$ cat src/rtl/mkio_loader_pkg.sv
// mkio_loader_pkg: shared types and constants for the DEV4 block loader.
// MKIO_LOADER_WORDCNT_EN reserves address 31 for the per-block word count.
package mkio_loader_pkg;
  localparam int ADDR_W  = 5;
  localparam int WORD_W  = 16;
  localparam int ENTRY_W = WORD_W + 1;
  localparam logic [ADDR_W-1:0] CNT_ADDR = 5'd31;
`ifdef MKIO_LOADER_WORDCNT_EN
  localparam logic [ADDR_W:0] LAST_DATA = 6'd30;
  typedef enum logic [2:0] {
    IDLE, SETUP, STROBE, HOLD, CSETUP, CSTROBE, CHOLD
  } loader_state_t;
`else
  localparam logic [ADDR_W:0] LAST_DATA = 6'd31;
  typedef enum logic [1:0] {
    IDLE, SETUP, STROBE, HOLD
  } loader_state_t;
`endif
endpackage

$ cat src/rtl/mkio_loader_fifo.sv
// mkio_loader_fifo: synchronous FIFO of {last, data} entries.
// Registered count, full and empty flags; full is held during reset.
module mkio_loader_fifo
  import mkio_loader_pkg::*;
#(
  parameter int FIFO_DEPTH = 8
) (
  input  logic               clk,
  input  logic               reset,
  input  logic               push,
  input  logic [ENTRY_W-1:0] wdata,
  input  logic               pop,
  output logic [ENTRY_W-1:0] rdata,
  output logic               full,
  output logic               empty
);
  localparam int AW = $clog2(FIFO_DEPTH);
  localparam logic [AW:0] FULL_CNT = (AW+1)'(FIFO_DEPTH);

  logic [ENTRY_W-1:0] mem [FIFO_DEPTH];
  logic [AW-1:0] wr_ptr, rd_ptr;
  logic [AW:0] count, cnt_n;
  logic do_push, do_pop;

  assign do_push = push && !full;
  assign do_pop  = pop && !empty;
  assign rdata   = mem[rd_ptr];

  always_comb begin
    cnt_n = count;
    if (do_push && !do_pop)
      cnt_n = count + (AW+1)'(1);
    else if (!do_push && do_pop)
      cnt_n = count - (AW+1)'(1);
  end

  // full reads high in reset so upstream sees s_ready low
  always_ff @(posedge clk) begin
    if (reset) begin
      wr_ptr <= '0;
      rd_ptr <= '0;
      count  <= '0;
      full   <= 1'b1;
      empty  <= 1'b1;
    end else begin
      if (do_push) wr_ptr <= wr_ptr + AW'(1);
      if (do_pop)  rd_ptr <= rd_ptr + AW'(1);
      count <= cnt_n;
      full  <= (cnt_n == FULL_CNT);
      empty <= (cnt_n == '0);
    end
  end

  always_ff @(posedge clk) begin
    if (do_push) mem[wr_ptr] <= wdata;
  end
endmodule

$ cat src/rtl/mkio_dev4_loader.sv
// mkio_dev4_loader: buffers a block stream and writes it into MKIO DEV4 memory.
// MKIO_LOADER_WORDCNT_EN appends the block word count at address 31.
module mkio_dev4_loader
  import mkio_loader_pkg::*;
#(
  parameter int FIFO_DEPTH = 8
) (
  input  logic              clk,
  input  logic              reset,
  input  logic              s_valid,
  output logic              s_ready,
  input  logic [WORD_W-1:0] s_data,
  input  logic              s_last,
  output logic [ADDR_W-1:0] addr_wr_dev4,
  output logic [WORD_W-1:0] in_data_dev4,
  output logic              clk_wr_dev4,
  output logic              we_dev4,
  input  logic              busy_dev4,
  output logic              block_done,
  output logic              overflow,
  input  logic              ovf_clr
);
  logic f_full, f_empty, push, pop;
  logic [ENTRY_W-1:0] head;

  loader_state_t state, state_n;
  logic [ADDR_W:0] wptr, wptr_n, wcnt, wcnt_n;
  logic cur_last, last_n;
  logic [ADDR_W-1:0] addr_n;
  logic [WORD_W-1:0] data_n;
  logic clkw_n, we_n, done_n, set_ovf, fetch, finish;
`ifdef MKIO_LOADER_WORDCNT_EN
  logic pend, pend_n;
`endif

  assign s_ready = !f_full;
  assign push    = s_valid && !f_full;

  mkio_loader_fifo #(
    .FIFO_DEPTH(FIFO_DEPTH)
  ) u_fifo (
    .clk  (clk),
    .reset(reset),
    .push (push),
    .wdata({s_last, s_data}),
    .pop  (pop),
    .rdata(head),
    .full (f_full),
    .empty(f_empty)
  );

  always_comb begin
    state_n = state;
    wptr_n  = wptr;
    wcnt_n  = wcnt;
    last_n  = cur_last;
    addr_n  = addr_wr_dev4;
    data_n  = in_data_dev4;
    clkw_n  = 1'b0;
    we_n    = we_dev4;
    done_n  = 1'b0;
    set_ovf = 1'b0;
    pop     = 1'b0;
    fetch   = 1'b0;
    finish  = 1'b0;
`ifdef MKIO_LOADER_WORDCNT_EN
    pend_n  = pend;
`endif
    unique case (state)
      IDLE: begin
        we_n = 1'b0;
`ifdef MKIO_LOADER_WORDCNT_EN
        finish = pend;
        fetch  = !pend;
`else
        fetch  = 1'b1;
`endif
      end
      SETUP: begin
        state_n = STROBE;
        clkw_n  = 1'b1;
      end
      STROBE: begin
        state_n = HOLD;
        wptr_n  = wptr + 6'd1;
        wcnt_n  = wcnt + 6'd1;
      end
      HOLD: begin
        state_n = IDLE;
        we_n    = 1'b0;
        finish  = cur_last;
        fetch   = !cur_last;
      end
`ifdef MKIO_LOADER_WORDCNT_EN
      CSETUP: begin
        state_n = CSTROBE;
        clkw_n  = 1'b1;
      end
      CSTROBE: state_n = CHOLD;
      CHOLD: begin
        state_n = IDLE;
        we_n    = 1'b0;
        done_n  = 1'b1;
        wptr_n  = '0;
        wcnt_n  = '0;
      end
`endif
      default: state_n = IDLE;
    endcase

    // a popped word beyond the data area is dropped without a strobe
    if (fetch && !f_empty && !busy_dev4) begin
      pop    = 1'b1;
      last_n = head[WORD_W];
      if (wptr > LAST_DATA) begin
        set_ovf = 1'b1;
        finish  = head[WORD_W];
      end else begin
        state_n = SETUP;
        addr_n  = wptr[ADDR_W-1:0];
        data_n  = head[WORD_W-1:0];
        we_n    = 1'b1;
      end
    end

    if (finish) begin
`ifdef MKIO_LOADER_WORDCNT_EN
      if (!busy_dev4) begin
        state_n = CSETUP;
        addr_n  = CNT_ADDR;
        data_n  = {10'd0, wcnt};
        we_n    = 1'b1;
        pend_n  = 1'b0;
      end else begin
        pend_n  = 1'b1;
      end
`else
      done_n = 1'b1;
      wptr_n = '0;
      wcnt_n = '0;
`endif
    end
  end

  always_ff @(posedge clk) begin
    if (reset) begin
      state        <= IDLE;
      wptr         <= '0;
      wcnt         <= '0;
      cur_last     <= 1'b0;
      addr_wr_dev4 <= '0;
      in_data_dev4 <= '0;
      clk_wr_dev4  <= 1'b0;
      we_dev4      <= 1'b0;
      block_done   <= 1'b0;
      overflow     <= 1'b0;
`ifdef MKIO_LOADER_WORDCNT_EN
      pend         <= 1'b0;
`endif
    end else begin
      state        <= state_n;
      wptr         <= wptr_n;
      wcnt         <= wcnt_n;
      cur_last     <= last_n;
      addr_wr_dev4 <= addr_n;
      in_data_dev4 <= data_n;
      clk_wr_dev4  <= clkw_n;
      we_dev4      <= we_n;
      block_done   <= done_n;
      overflow     <= set_ovf || (overflow && !ovf_clr);
`ifdef MKIO_LOADER_WORDCNT_EN
      pend         <= pend_n;
`endif
    end
  end
endmodule

$ cat config.mk
export PLATFORM = ihp-sg13g2
export DESIGN_NAME = mkio_dev4_loader
export DESIGN_NICKNAME = d
export VERILOG_FILES = /design/src/rtl/mkio_loader_pkg.sv /design/src/rtl/mkio_loader_fifo.sv /design/src/rtl/mkio_dev4_loader.sv
export SDC_FILE = /design/constraint.sdc
export NUM_CORES = 1
export LEC_CHECK = 0
export ABC_CLOCK_PERIOD_IN_PS = 1400
export BUFFER_PORTS_ARGS = -buffer_cell sg13g2_buf_1
export CORE_MARGIN = 17
export CORE_UTILIZATION = 28
export DETAILED_ROUTE_END_ITERATION = 16
export PLACE_DENSITY_LB_ADDON = 0.1
export RECOVER_POWER = 100
export SYNTH_ARGS = -nofsm -noshare
export SYNTH_HDL_FRONTEND = slang
export SYNTH_HIERARCHICAL = 1
export SYNTH_SLANG_ARGS = --single-unit
$ cat constraint.sdc
create_clock -name clk -period 1.4 [get_ports clk]
set_input_delay 0.14 -clock clk [delete_from_list [all_inputs] [get_ports clk]]
set_output_delay 0.14 -clock clk [all_outputs]
set_load 0.05 [all_outputs]
==> results.json <==
{
  "status": "complete, but fails checks",
  "failed_checks": "max-fanout violations",
  "syn_area_per_cell_um2": 25.71,
  "io_buffers": 47,
  "cp_data_arrival_time_ns": 1.55,
  "skew_ns": 0.005614,
  "cts_tree": "done",
  "setup_viol": 0,
  "chipHeight_um": 269.5,
  "cts_made_buffers": 49,
  "dp_hpwl_mm": 19.97,
  "wl_per_cell_um": 30.57,
  "cp_cell_sequence": "buf_2, buf_4, mux4_1, mux2_1, nand2_1, a21oi_1",
  "slew_headroom_pct": 87.44,
  "path_class": "reg -> reg",
  "start_util_pct": 28.64,
  "synth_compound_area_share_pct": 2.722,
  "finalHoldViolCount": 0,
  "cts.reportedPaths.clkPinSlew_ns": 0.03,
  "ys_types": 38,
  "clock_latency_ns": 0.37,
  "rsz0062_at_grt": "no",
  "synth_area_mm2": 0.01553,
  "drt_drc_violations_left": 0,
  "fin_crit_sh_pct": 93.15,
  "area_growth_pct": 19.95,
  "vias": 5008,
  "grt_max_degree": 17,
  "synth-xor-area-share_pct": 1.308,
  "antenna_found_initial": 0,
  "die_width_um": 269.5,
  "drv_cap": 0,
  "hold_path.class": "in -> reg",
  "cellPowerDensity_mw_per_mm2": 790.1,
  "nWellTaps": 0,
  "drive_gt1_share_pct": 11.38,
  "grt_pass1_wl_mm": 41.90,
  "slowest_stage": "dfrbpq_1",
  "endpoint_kind": "register",
  "antennaDiodeCount": 0,
  "fin_area_mm2": 0.01863,
  "fanout_violations": 1,
  "antenna_left": 0,
  "synth.area.mux_share_pct": 26.38,
  "whs_ns": 0.01251,
  "clock-sinks": 185,
  "grt_pass1_vias": 5628,
  "cts_root_buf": "buf_8",
  "ios": 48,
  "yosys.area_share.simple_pct": 6.273,
  "gr-usage-all-layers_pct": 5.129,
  "rows": 61,
  "synth_flop_cell": "dfrbpq_1",
  "required_ns": 1.65,
  "wl_mm": 27.39,
  "layout_setup_ws_ns": 0.09596,
  "grt.overflow.total": 0,
  "dp_slack_ns": -0.005385,
  "drt_first_iter_violations": 110,
  "synthCells": 604,
  "ys_warn_count": 4,
  "slowest_delay_ns": 0.28,
  "mostFrequentLayoutCells": "185 x dfrbpq_1, 185 x tiehi, 139 x mux2_1, 80 x buf_1, 50 x nand2_1",
  "clk_path_buf_depth": 3,
  "ys_ff_latch": 185,
  "ir_worst_vdd_mv": 6.914,
  "final_max_slew_viol_count": 0,
  "ys_seq_area_share_pct": 58.35,
  "dieArea_mm2": 0.07264,
  "synth_comb_area_leader": "multiplexers",
  "finalCriticalPeriod_ns": 1.304,
  "cp_max_fo": 8,
  "p_leak_uw": 2.330,
  "nNetsFinal": 913,
  "tightestPinTransition_ns": 0.3148,
  "fillers": 3418,
  "fmax_mhz": 766.8,
  "fin_tns_setup_ns": 0,
  "viasPerCell": 5.589,
  "cts.htree.levels": 5,
  "core_mm2": 0.05423,
  "dpl-instance-area_mm2": 0.01708,
  "crit_path_start_kind": "register",
  "gp_congestion": 0.4496,
  "drtPass1Iterations": 4
}
where the power goes:
group          internal [uW]  switching [uW]
Clock                   3410            1690
Combinational            744             525
Sequential              8100             252
Total                  12300            2470
worst max-delay path: cells and delay by family, from the launching register on:
family | cells | cell delay [ns]
flip-flops | 1 | 0.28
multiplexers | 2 | 0.39
buffers and inverters | 2 | 0.39
AO/OA/AOI/OAI | 1 | 0.06
AND/OR/NAND/NOR | 1 | 0.05
kinds of logic (layout without fill, tap and decap cells):
| logic type | count (synthesis) | in the layout |
|---|---|---|
| flip-flops | 185 | 185 |
| multiplexers | 187 | 187 |
| buffers and inverters | 60 | 169 |
| XOR/XNOR | 14 | 14 |
| AND/OR/NAND/NOR | 114 | 114 |
| other | 2 | 185 |
| AO/OA/AOI/OAI | 42 | 42 |
final timing paths:
check / slack [ns] / start / end / cells past startpoint
worst max-delay path: 0.1 / register / in_data_dev4[13] / 6
worst min-delay path: 0.01 / reset / cur_last / 2
worst max register to register: 0.1 / register / in_data_dev4[13] / 6
worst min register to register: 0.29 / we_dev4 / we_dev4 / 2
registers in the layout, indices dropped and copies added (netlist names), named ones only:
name,count
u_fifo/mem,136
in_data_dev4,16
wptr,6
addr_wr_dev4,5
u_fifo/count,4
u_fifo/rd_ptr,3
u_fifo/wr_ptr,3
state,2
block_done,1
clk_wr_dev4,1
cur_last,1
overflow,1
u_fifo/empty,1
u_fifo/full,1
we_dev4,1
cell usage after synthesis (3+ instances only):
cell type / number / area (um2)
buf_8: 13 / 306.6
nand2_1: 49 / 355.6
mux2_2: 14 / 279.4
nand3_1: 10 / 90.72
buf_4: 3 / 43.55
mux2_1: 139 / 2522
nor2_1: 18 / 130.6
buf_1: 28 / 203.2
dfrbpq_1: 185 / 9063
a21oi_1: 30 / 272.2
mux4_1: 34 / 1295
and2_1: 6 / 54.43
xnor2_1: 6 / 87.09
nor2b_2: 3 / 38.10
inv_1: 4 / 21.77
nor3_1: 3 / 27.22
nand2b_1: 6 / 54.43
xor2_1: 8 / 116.1
buf_2: 10 / 90.72
a21o_1: 5 / 63.50
timing repair:
item                                   4_1_cts  5_1_grt
setup buffers                                0        0
hold buffers                                 1        0
resized for setup                            0        4
endpoints found under the hold margin        1        0
setup endpoints to repair                    0       21
final cells by class:
type | count | area [um2] | area share, %
clock inverter | 7 | 38.10 | 0.2045
clock buffer | 49 | 1504 | 8.074
timing repair buffer | 109 | 961.6 | 5.162
sequential | 185 | 9063 | 48.65
multi-input combinational | 357 | 5699 | 30.59
inverter | 4 | 21.77 | 0.1169
tie | 185 | 1343 | 7.207
stage by stage:
stage / utilization, % / total power (uW) / cells
after global routing: 34.35 / 15290 / 896
after global placement: 31.50 / 9684 / 839
after floorplan: - / 9394 / 787
final: 34.35 / 14720 / 896
after CTS: 34.38 / 14880 / 896
after detailed placement: 31.50 / 9715 / 839
routing by layer:
layer   vias up  wire length [um]  share of wire [%]  global-route usage (%)
Metal1     2722                 -                  -                       -
Metal2     2269             14300                 52                   11.73
Metal4        0                49               0.18                       0
Metal5        -                 0                  0                       0
Metal3       17             13040                 48                   9.027
Note: power is estimated with default switching activity, not from simulation.
